**src/rtl/ipsm_pkg.sv**
```systemverilog
// Shared types and frame geometry for the pixel-to-DMEM packing path.
// Latency: n/a (declarations only).
// Backpressure: n/a (declarations only).
package ipsm_pkg;

    // Capture FSM states; the encoding is visible to the CPU through oSTATE.
    typedef enum logic [1:0] {
        IDLE = 2'd0,
        ARM  = 2'd1,
        CAPT = 2'd2,
        DONE = 2'd3
    } cap_state_t;

    localparam int PIX_PER_WORD = 16;   // 256-bit word / 16-bit slot
    localparam int NUM_PIX      = 784;  // 28 x 28 image
    localparam int NUM_WORDS    = 49;   // NUM_PIX / PIX_PER_WORD

endpackage

```
**src/rtl/frame_word_packer_slot_accumulator.sv**
```systemverilog
// Word accumulator: writes one zero-extended pixel into an indexed slot of a wide register.
// Latency: word_o shows the current contents with this cycle's write already applied (0 cycles).
// Backpressure: none; a write and a clear on the same cycle export the full word and then empty it.
module slot_accumulator #(
    parameter int SLOT_W = 16,
    parameter int WORD_W = 256,
    parameter int IDX_W  = 4
) (
    input  logic              clk,
    input  logic              rst_n,
    input  logic              wr_en,
    input  logic [IDX_W-1:0]  wr_idx,
    input  logic [7:0]        wr_pix,
    input  logic              clr,
    output logic [WORD_W-1:0] word_o
);

    logic [WORD_W-1:0] acc_q;
    logic [WORD_W-1:0] acc_d;
    logic [WORD_W-1:0] acc_wr;

    // Apply the slot write first so a completing word can be handed out before the clear.
    always_comb begin
        acc_wr = acc_q;
        if (wr_en) begin
            acc_wr[int'(wr_idx) * SLOT_W +: SLOT_W] = {{(SLOT_W - 8){1'b0}}, wr_pix};
        end
        acc_d = clr ? '0 : acc_wr;
    end

    assign word_o = acc_wr;

    // Accumulator register.
    always_ff @(posedge clk or negedge rst_n) begin
        if (!rst_n) begin
            acc_q <= '0;
        end else begin
            acc_q <= acc_d;
        end
    end

endmodule

```
**src/rtl/frame_word_packer.sv**
```systemverilog
// Packs one armed 28x28 frame of 8-bit pixels into 16-bit slots, 16 per 256-bit DMEM word (build option PIXEL_INVERT_EN stores ~pixel).
// Latency: oWREN/oADDR/oDATA appear exactly 1 cycle after the 16th pixel of a word is accepted.
// Backpressure: none; the pixel stream cannot be stalled, pixels outside CAPT or past the frame are dropped.
module frame_word_packer
    import ipsm_pkg::*;
#(
    parameter int IMG_W  = 28,
    parameter int IMG_H  = 28,
    parameter int SLOT_W = 16,
    parameter int WORD_W = 256,
    parameter int ADDR_W = 7
) (
    input  logic              iCLK,
    input  logic              iRST,
    input  logic              iENABLE,
    input  logic              iSTART,
    input  logic              iFVAL,
    input  logic              iDVAL,
    input  logic [7:0]        iDATA,
    output logic              oWREN,
    output logic [ADDR_W-1:0] oADDR,
    output logic [WORD_W-1:0] oDATA,
    output logic              oDONE,
    output logic              oERR,
    output logic [1:0]        oSTATE
);

    localparam int         IDX_W     = $clog2(WORD_W / SLOT_W);
    localparam logic [9:0] FRAME_PIX = 10'(IMG_W * IMG_H);
    localparam logic [9:0] LAST_PIX  = 10'(IMG_W * IMG_H - 1);

    cap_state_t        state_q, state_d;
    logic [9:0]        pix_cnt_q, pix_cnt_d;
    logic [ADDR_W-1:0] word_cnt_q, word_cnt_d;
    logic              fval_q;
    logic              wren_q, wren_d;
    logic [ADDR_W-1:0] addr_q, addr_d;
    logic [WORD_W-1:0] data_q, data_d;
    logic              done_q, done_d;
    logic              err_q, err_d;

    logic              fval_rise;
    logic              fval_fall;
    logic              pix_take;
    logic              word_full;
    logic              acc_wr;
    logic              acc_clr;
    logic [7:0]        pix_val;
    logic [WORD_W-1:0] acc_word;

`ifdef PIXEL_INVERT_EN
    assign pix_val = ~iDATA;
`else
    assign pix_val = iDATA;
`endif

    assign fval_rise = iFVAL & ~fval_q;
    assign fval_fall = ~iFVAL & fval_q;
    // A pixel is taken only while capturing, still armed, and the frame is not yet full.
    assign pix_take  = (state_q == CAPT) && iDVAL && iENABLE && (pix_cnt_q != FRAME_PIX);
    assign word_full = pix_take && (pix_cnt_q[IDX_W-1:0] == '1);

    slot_accumulator #(
        .SLOT_W (SLOT_W),
        .WORD_W (WORD_W),
        .IDX_W  (IDX_W)
    ) u_acc (
        .clk    (iCLK),
        .rst_n  (iRST),
        .wr_en  (acc_wr),
        .wr_idx (pix_cnt_q[IDX_W-1:0]),
        .wr_pix (pix_val),
        .clr    (acc_clr),
        .word_o (acc_word)
    );

    // Next-state, counter and registered-output logic for the capture FSM.
    always_comb begin
        state_d    = state_q;
        pix_cnt_d  = pix_cnt_q;
        word_cnt_d = word_cnt_q;
        wren_d     = 1'b0;
        addr_d     = addr_q;
        data_d     = data_q;
        err_d      = err_q;
        acc_wr     = 1'b0;
        acc_clr    = 1'b0;
        case (state_q)
            IDLE: begin
                if (iENABLE && iSTART) begin
                    state_d    = ARM;
                    pix_cnt_d  = '0;
                    word_cnt_d = '0;
                    err_d      = 1'b0;
                    acc_clr    = 1'b1;
                end
            end
            ARM: begin
                acc_clr = 1'b1;
                if (!iENABLE) begin
                    state_d = IDLE;
                end else if (fval_rise) begin
                    state_d = CAPT;
                end
            end
            CAPT: begin
                if (!iENABLE) begin
                    // Abort: partial word dropped, nothing further written.
                    state_d = IDLE;
                    acc_clr = 1'b1;
                end else if (pix_cnt_q == FRAME_PIX) begin
                    // The final word is on the write port this cycle.
                    state_d = DONE;
                end else if (fval_fall && !(pix_take && pix_cnt_q == LAST_PIX)) begin
                    // Short frame: flag it and wait for a fresh frame at address 0.
                    state_d    = ARM;
                    err_d      = 1'b1;
                    pix_cnt_d  = '0;
                    word_cnt_d = '0;
                    acc_clr    = 1'b1;
                end else begin
                    if (pix_take) begin
                        acc_wr    = 1'b1;
                        pix_cnt_d = pix_cnt_q + 10'd1;
                    end
                    if (word_full) begin
                        wren_d     = 1'b1;
                        addr_d     = word_cnt_q;
                        data_d     = acc_word;
                        word_cnt_d = word_cnt_q + 1'b1;
                        acc_clr    = 1'b1;
                    end
                end
            end
            DONE: begin
                if (!iENABLE) begin
                    state_d = IDLE;
                end
            end
            default: state_d = IDLE;
        endcase
        done_d = (state_d == DONE);
    end

    // State, counters and registered outputs.
    always_ff @(posedge iCLK or negedge iRST) begin
        if (!iRST) begin
            state_q    <= IDLE;
            pix_cnt_q  <= '0;
            word_cnt_q <= '0;
            fval_q     <= 1'b0;
            wren_q     <= 1'b0;
            addr_q     <= '0;
            data_q     <= '0;
            done_q     <= 1'b0;
            err_q      <= 1'b0;
        end else begin
            state_q    <= state_d;
            pix_cnt_q  <= pix_cnt_d;
            word_cnt_q <= word_cnt_d;
            fval_q     <= iFVAL;
            wren_q     <= wren_d;
            addr_q     <= addr_d;
            data_q     <= data_d;
            done_q     <= done_d;
            err_q      <= err_d;
        end
    end

    assign oWREN  = wren_q;
    assign oADDR  = addr_q;
    assign oDATA  = data_q;
    assign oDONE  = done_q;
    assign oERR   = err_q;
    assign oSTATE = state_q;

endmodule
```
**config.mk**
```make
export PLATFORM = ihp-sg13g2
export DESIGN_NAME = frame_word_packer
export DESIGN_NICKNAME = d
export VERILOG_FILES = /design/src/rtl/ipsm_pkg.sv /design/src/rtl/frame_word_packer_slot_accumulator.sv /design/src/rtl/frame_word_packer.sv
export SDC_FILE = /design/constraint.sdc
export NUM_CORES = 1
export LEC_CHECK = 0
export BUFFER_PORTS_ARGS = -buffer_cell sg13g2_buf_2
export CAP_MARGIN = 20
export CORE_UTILIZATION = 40
export CTS_CLUSTER_SIZE = 8
export DETAILED_ROUTE_END_ITERATION = 10
export GPL_TIMING_DRIVEN = 1
export HOLD_SLACK_MARGIN = 0.15
export PLACE_DENSITY = 0.62
export REMOVE_ABC_BUFFERS = 1
export SYNTH_ARGS = -nofsm -noshare
export SYNTH_HDL_FRONTEND = slang
export SYNTH_SLANG_ARGS = --single-unit
export TNS_END_PERCENT = 5
```
**constraint.sdc**
```tcl
create_clock -name iCLK -period 3.6 [get_ports iCLK]
set_input_delay 0.18 -clock iCLK [delete_from_list [all_inputs] [get_ports iCLK]]
set_output_delay 0.18 -clock iCLK [all_outputs]
set_load 0.01 [all_outputs]
```
==> impl_metrics.yaml, run 1 <==
global_routing:
  first_global_vias: 14567
  grt_residual_overflow: 0
  global_route.usage.total_pct: 8.16
  grt_first_pass_wirelength_um: 114000
  antenna_found_initial: 0
  grt_start_max_net_pins: 17
clock_network:
  ctsLongestPathBuffers: 3
  ctsRootBufferMaster: "sg13g2_buf_16"
  clk-insertion-delay-late_ns: 0.34
  cts_inserted_buffers: 83
  post_cts.resized_instances: 0
  htree_num_levels: 4
  clock_tree_from_tritoncts: "built"
  post-cts-setup-buffers: 0
  cts.reportedPaths.clkPinSlew_ns: 0.02
  clock_sinks: 526
pwr:
  power_frac_seq_pct: 56.8
  power.switching_fraction_pct: 14.9
  fraction_of_power_consumed_by_the_clock_network_pct: 40.9
  share_comb_of_total_power_pct: 2.3
  net-switching-power_mw: 2.08
  power.density_mw_per_mm2: 304
  power.ir.vdd_worst_v: 0.00562
  internal_power_mw: 11.9
  final_power_mw: 14.0
  total_leakage_power_nw: 3530
sta:
  max_slew_margin_pct: 65.3
  fanout_violations: 1
  grt_setup_unrepaired: "no"
  worst-slew-pin-transition_ns: 0.870
  finalSetupViolCount: 0
  worst_hold_slack_ns: 0.268
  worst_slack_ns: 1.16
  fin_setup_tns_ns: 0
  maxClockFrequency_mhz: 410
  final.min_clock_period_ns: 2.44
  final_min_period_over_clock_period_pct: 67.8
  final_hold_viol_count: 0
  timing.clock.skew_ns: 0.00838
  final-max-slew-violation-count: 0
yosys:
  ys_seq_area_share_pct: 65.7
  synth.avg_cell_area_um2: 24.3
  synth_top_cell_by_area: "sg13g2_dfrbpq_1"
  netlist_area_mm2: 0.0392
  synth.ff_latch_count: 526
  synthesis.yosys.warnings: 1
  post_synth_num_cell_types: 31
  synth_area_leaders: "sg13g2_dfrbpq_1 66%, sg13g2_mux2_1 14%, sg13g2_and2_1 3.0%, sg13g2_buf_8 2.6%, sg13g2_a21oi_1 2.0%"
  post_syn_instances: 1612
  yosys-top-cells-count: "526 x sg13g2_dfrbpq_1, 294 x sg13g2_mux2_1, 130 x sg13g2_and2_1"
  synth.most_common_cell: "sg13g2_dfrbpq_1"
  postSynth.topFlopCell: "sg13g2_dfrbpq_1"
  synth.top_cell.area_share_pct: 65.7
route:
  average_via_count_per_standard_cell: 6.52
  drt_iter0_markers: 695
  detailedRoute.firstPassIterationCount: 5
  route.antenna.remaining_nets: 0
  vias: 13570
  wl_per_cell_um: 36.8
  drt_drc_violations_left: 0
  detail_route.wirelength_um: 76500
placed_design:
  hpwl_um: 57700
  placement.io_buffers: 281
  pre_cts_ws_ns: 1.21
  gp_congestion: 0.518
worst_hold_path:
  hp-class: "flip-flop to flip-flop"
  holdCritStartpoint: "u_acc.acc_q[184]$_DFF_PN0_"
  hold_path_depth: 1
die:
  well_tap_count: 0
  start_util_pct: 40.5
  io_pins: 282
  core_region_area_mm2: 0.0969
  die-width_um: 348
  die_area_mm2: 0.121
  fp-row-count: 82
  die_h_um: 348
critical_path:
  startpoint_type: "flip-flop"
  delay_of_the_slowest_cell_on_the_worst_path_ns: 0.43
  cell_breakdown_of_the_critical_path: "buf_1, nor4_2, nand4_1, and4_1, buf_1, buf_1, buf_1, buf_1, buf_1, nand3_1, a21oi_1"
  timing.critical_path.from: "pix_cnt_q[0]$_DFFE_PN0P_"
  timing.critical_path.arrival_ns: 2.65
  reg2regPathDepth: 11
  cpMaxStageDelayCell: "sg13g2_nand4_1"
  worst-endpoint-required_ns: 3.81
  cp_common_cell: "sg13g2_buf_1"
  critPathCaptureType: "flip-flop"
  timing.critical_path.fanout_max: 8
  criticalPathCategory: "flip-flop to flip-flop"
  rr_startpoint: "pix_cnt_q[0]$_DFFE_PN0P_"
finish:
  design.final.nets: 2083
  layout-drive-gt1-share_pct: 19.0
  antenna_cells_inserted: 0
  synthToLayoutAreaGrowth_pct: 17.4
status:
  outcome: "finished, violations left"
  violations: "fanout limit"
flow_run:
  timing.max_cap.violations: 0
-- critical path, delay by kind of cell (launching register included) --
kind	cells	cell delay, ns
compound gates	1	0.07
buf+inv	6	0.93
flops	1	0.20
simple gates	4	1.11
-- layer usage --
layer   share of wire [%]  wire [um]  global-route usage, %  vias up
Metal1                  -          -                      -     6981
Metal2                 51      39200                   19.2     6383
Metal3                 47      36200                   13.8      204
Metal4                1.5       1130                  0.115        2
Metal5             0.0091          7                      0        -
-- state kept, by name (all words and copies together), names as in the netlist --
register / count
word_cnt_q: 7
oADDR: 7
oWREN: 1
pix_cnt_q: 10
oDONE: 1
fval_q: 1
oSTATE: 2
oERR: 1
u_acc.acc_q: 240
oDATA: 256
-- path summary, 6_finish.rpt --
kind / endpoint / slack [ns]
max reg2reg: u_acc.acc_q[165]$_DFF_PN0_ / 1.16
max in group asynchronous: u_acc.acc_q[148]$_DFF_PN0_ / 1.91
min: u_acc.acc_q[184]$_DFF_PN0_ / 0.27
min in group asynchronous: u_acc.acc_q[175]$_DFF_PN0_ / 0.49
max: u_acc.acc_q[165]$_DFF_PN0_ / 1.16
min reg2reg: u_acc.acc_q[184]$_DFF_PN0_ / 0.27
-- what timing repair did --
action | in CTS | in global routing
hold buffers | 12 | 0
setup endpoints to repair | 0 | 0
endpoints found under the hold margin | 32 | 0
-- power by group through the flow --
| stage | Combinational [mW] | Clock [mW] | Sequential, mW |
|---|---|---|---|
| after floorplan | 0.109 | 0 | 8.00 |
| after global placement | 0.313 | 0 | 8.00 |
| after detailed placement | 0.323 | 0 | 8.00 |
| after CTS | 0.332 | 5.78 | 7.94 |
| after global routing | 0.365 | 6.01 | 7.94 |
| final | 0.327 | 5.73 | 7.94 |
-- cells by family (layout without fill, tap and decap cells) --
logic type | after synthesis | in the layout | synth area share, %
AO/OA/AOI/OAI | 199 | 199 | 4.89
buffers and inverters | 173 | 643 | 5.46
flip-flops | 526 | 526 | 65.7
multiplexers | 294 | 294 | 13.6
AND/OR/NAND/NOR | 420 | 420 | 10.4
-- layout by cell type, fill, tap and decap left out --
cell and instances:
sg13g2_nor2b_1 12, sg13g2_a22oi_1 19, sg13g2_nor4_1 11, sg13g2_and3_1 60, sg13g2_nand2_2 4, sg13g2_buf_2 287
sg13g2_a21oi_2 2, sg13g2_o21ai_1 76, sg13g2_nand3_1 82, sg13g2_a221oi_1 8, sg13g2_or3_1 5, sg13g2_buf_1 219
sg13g2_nor3_2 2, sg13g2_a21o_1 7, sg13g2_nand4_1 24, sg13g2_buf_16 97, sg13g2_inv_2 2, sg13g2_or4_1 1
sg13g2_mux2_1 294, sg13g2_nor4_2 1, sg13g2_nand2b_1 8, sg13g2_and2_1 130, sg13g2_nor2_1 24, sg13g2_and4_1 6
sg13g2_nand2_1 43, sg13g2_a21oi_1 87, sg13g2_dfrbpq_1 526, sg13g2_nand3b_1 2, sg13g2_buf_8 1, sg13g2_dlygate4sd3_1 12
sg13g2_or2_1 5, sg13g2_inv_1 25
-- area by class of cell --
class,count,area (um^2)
Fill cell,5219,50800
Sequential cell,526,25800
Multi-Input combinational cell,913,11300
Timing Repair Buffer,519,4410
Clock buffer,97,4400
Inverter,26,143
Clock inverter,1,7.26
-- through the flow --
stage               cells  cell area, um^2  util (%)
global route         2082            46100      47.5
global placement     1972            41500      42.8
finish               2082            46100      47.5
CTS                  2082            46100      47.5
detailed placement   1972            41500      42.8
floorplan            1465            37200         -
(Power assumes the default switching activity.)
==> run 2: changes to the inputs <==
- ABC_AREA: unset -> 1
- PLACE_DENSITY: 0.62 -> 0.63
- clock period: 3.6 -> 2.1 ns (I/O delays scaled with it)
==> run 2 against run 1 <==
  * The run still ends with fanout limit unresolved
  * Power rose by 70%
  * Sequential share of layout area fell by 3.6 points
  * Clock power rose by 71%
  * Via count is 26% higher
  * Hold slack lost 0.079 ns
  * Flip-flop and latch count unchanged
  * Sequential power increased by 68%
  * Clock skew down 0.0022 ns
  * Die area increased by 6.0%
  * Combinational power up 99%
  * Fmax up 23%
  * Critical endpoint is now oDATA[83]$_DFFE_PN0P_
  * Largest power group unchanged
  * Highest routed layer is now Metal4
==> impl_metrics.yaml, run 2 <==
finish:
  stdcell_count: 2827
  most_common_cell_after_layout_fill_and_taps_aside: "sg13g2_dfrbpq_1"
  layout-drive-gt1-share_pct: 17.7
  largest_register_ffs: 256
  final_cell_area_mm2: 0.0492
  synthToLayoutAreaGrowth_pct: 17.5
  layout_common_cells: "526 x sg13g2_dfrbpq_1, 491 x sg13g2_nand2_1, 348 x sg13g2_buf_1"
  design.final.nets: 2828
  antenna_cells_inserted: 0
  utilization_pct: 47.4
die:
  start_util_pct: 40.3
  die_h_um: 359
  well_tap_count: 0
  io_pins: 282
  core_region_area_mm2: 0.104
  die-width_um: 359
  die_area_mm2: 0.129
  fp-row-count: 85
route:
  detailedRoute.firstPassIterationCount: 5
  drt_iter0_markers: 628
  detail_route.wirelength_um: 86900
  drt_drc_violations_left: 0
  average_via_count_per_standard_cell: 6.07
  wl_per_cell_um: 30.7
  route.antenna.remaining_nets: 0
  vias: 17153
sta:
  timing.clock.skew_ns: 0.00615
  final-max-slew-violation-count: 0
  final_hold_viol_count: 0
  worst_hold_slack_ns: 0.189
  max_slew_margin_pct: 79.0
  final.min_clock_period_ns: 1.98
  finalSetupViolCount: 0
  worst-slew-pin-transition_ns: 0.525
  fanout_violations: 1
  maxClockFrequency_mhz: 505
  final_min_period_over_clock_period_pct: 94.3
clock_network:
  clock_tree_from_tritoncts: "built"
  cts_inserted_buffers: 83
  ctsLongestPathBuffers: 3
  htree_num_levels: 4
  cts.reportedPaths.clkPinSlew_ns: 0.03
  clock_sinks: 526
  ctsRootBufferMaster: "sg13g2_buf_16"
  clk-insertion-delay-late_ns: 0.34
yosys:
  postSynth.topFlopCell: "sg13g2_dfrbpq_1"
  post_syn_instances: 2229
  synth_top_cell_by_area: "sg13g2_dfrbpq_1"
  post_synth_num_cell_types: 30
  netlist_area_mm2: 0.0419
  synthesis.yosys.warnings: 1
  synth.most_common_cell: "sg13g2_dfrbpq_1"
  yosys-top-cells-count: "526 x sg13g2_dfrbpq_1, 491 x sg13g2_nand2_1, 165 x sg13g2_inv_1"
  synth.top_cell.area_share_pct: 61.6
  synth.ff_latch_count: 526
  synth.avg_cell_area_um2: 18.8
  ys_seq_area_share_pct: 61.6
  synth_area_leaders: "sg13g2_dfrbpq_1 62%, sg13g2_nand2_1 8.5%, sg13g2_and3_1 4.4%, sg13g2_buf_8 3.5%, sg13g2_nand4_1 3.3%"
placed_design:
  hpwl_um: 66700
  placement.io_buffers: 281
  placed_area_mm2: 0.0446
  dp_cells: 2720
  gp_congestion: 0.520
pwr:
  power_frac_seq_pct: 55.9
  power.ir.vdd_worst_v: 0.00846
  fraction_of_power_consumed_by_the_clock_network_pct: 41.3
  total_leakage_power_nw: 3720
  internal_power_mw: 20.1
  power.density_mw_per_mm2: 483
  power.switching_fraction_pct: 15.3
  share_comb_of_total_power_pct: 2.7
  final_power_mw: 23.8
  net-switching-power_mw: 3.63
worst_hold_path:
  hp-class: "input port to flip-flop"
global_routing:
  first_global_vias: 18346
  global_route.usage.total_pct: 8.74
  antenna_found_initial: 0
  grt_start_max_net_pins: 17
  grt_first_pass_wirelength_um: 131000
  grt_residual_overflow: 0
flow_run:
  timing.max_cap.violations: 0
critical_path:
  worst-endpoint-required_ns: 2.31
  criticalPathCategory: "flip-flop to flip-flop"
  timing.critical_path.arrival_ns: 2.19
  critPathCaptureType: "flip-flop"
  timing.critical_path.fanout_max: 8
  startpoint_type: "flip-flop"
status:
  violations: "fanout limit"
  outcome: "finished, violations left"
[run 2: cell types whose count changed after synthesis, sizes merged, moves of 61 or more]
cell and change:
mux2 -284, nand4 +102, nand3 +61, and2 -121
inv +147, and3 +84, nand2 +480
[run 2: logic make-up after synthesis]
logic type,after synthesis,synth area share (%)
AND/OR/NAND/NOR,1077,23.2
flip-flops,526,61.6
buffers and inverters,365,9.39
AO/OA/AOI/OAI,251,5.47
multiplexers,10,0.433
[run 2: power groups by stage]
| stage | Combinational, mW | Clock [mW] | Sequential [mW] |
|---|---|---|---|
| after floorplan | 0.182 | 0 | 13.4 |
| after global placement | 0.636 | 0 | 13.4 |
| after detailed placement | 0.650 | 0 | 13.4 |
| after CTS | 0.661 | 9.93 | 13.3 |
| after global routing | 0.726 | 10.3 | 13.3 |
| final | 0.651 | 9.82 | 13.3 |
[run 2: what timing repair did]
item	in CTS	in global routing
endpoints found under the hold margin	13	0
resized for setup	0	8
setup endpoints to repair	0	200
hold buffers	7	0
setup buffers	0	2
[run 2: path summary, 6_finish.rpt]
path                                     startpoint                         end  slack, ns  depth (start not counted)
setup reg to reg           pix_cnt_q[0]$_DFFE_PN0P_       oDATA[83]$_DFFE_PN0P_       0.12                         14
min in group asynchronous                      iRST  u_acc.acc_q[236]$_DFF_PN0_       0.57                          3
hold / removal                             iDATA[6]    u_acc.acc_q[6]$_DFF_PN0_       0.19                          4
hold reg to reg              oDATA[250]$_DFFE_PN0P_      oDATA[250]$_DFFE_PN0P_       0.27                          1
max in group asynchronous                      iRST       oDATA[47]$_DFFE_PN0P_       0.88                          6
setup / recovery           pix_cnt_q[0]$_DFFE_PN0P_       oDATA[83]$_DFFE_PN0P_       0.12                         14
[run 2: cell type report]
| cell class | count | area, um^2 |
|---|---|---|
| Fill cell | 5948 | 54600 |
| Sequential cell | 526 | 25800 |
| Timing Repair Buffer | 692 | 5860 |
| Clock inverter | 1 | 7.26 |
| Multi-Input combinational cell | 1338 | 12200 |
| Inverter | 173 | 983 |
| Clock buffer | 97 | 4400 |
[run 2: routing by layer]
layer	routed length (um)	global-route usage, %
Metal2	40400	18.4
Metal5	0	0
Metal4	1660	0.210
Metal3	44800	16.4
[run 2: critical path, cell delays in order, from the launching register on]
cell and delay [ns]:
sg13g2_dfrbpq_1 0.26, sg13g2_nand2_2 0.12, sg13g2_nor2_2 0.11, sg13g2_inv_4 0.06, sg13g2_nor2_2 0.09, sg13g2_nand4_1 0.11
sg13g2_buf_2 0.12, sg13g2_a21oi_2 0.08, sg13g2_buf_2 0.17, sg13g2_buf_2 0.16, sg13g2_buf_1 0.20, sg13g2_nand4_1 0.17
sg13g2_nand2_1 0.09, sg13g2_nand2_1 0.07, sg13g2_nand2_1 0.05
[run 2: per-stage QoR]
step / TNS (ns) / worst slack [ns]
after detailed placement: 0 / 0.0564
after global routing: -0.00242 / -0.00242
after CTS: 0 / 0.0479
final: 0 / 0.120
after floorplan: -1417.18 / -3.45
after global placement: 0 / 0.121
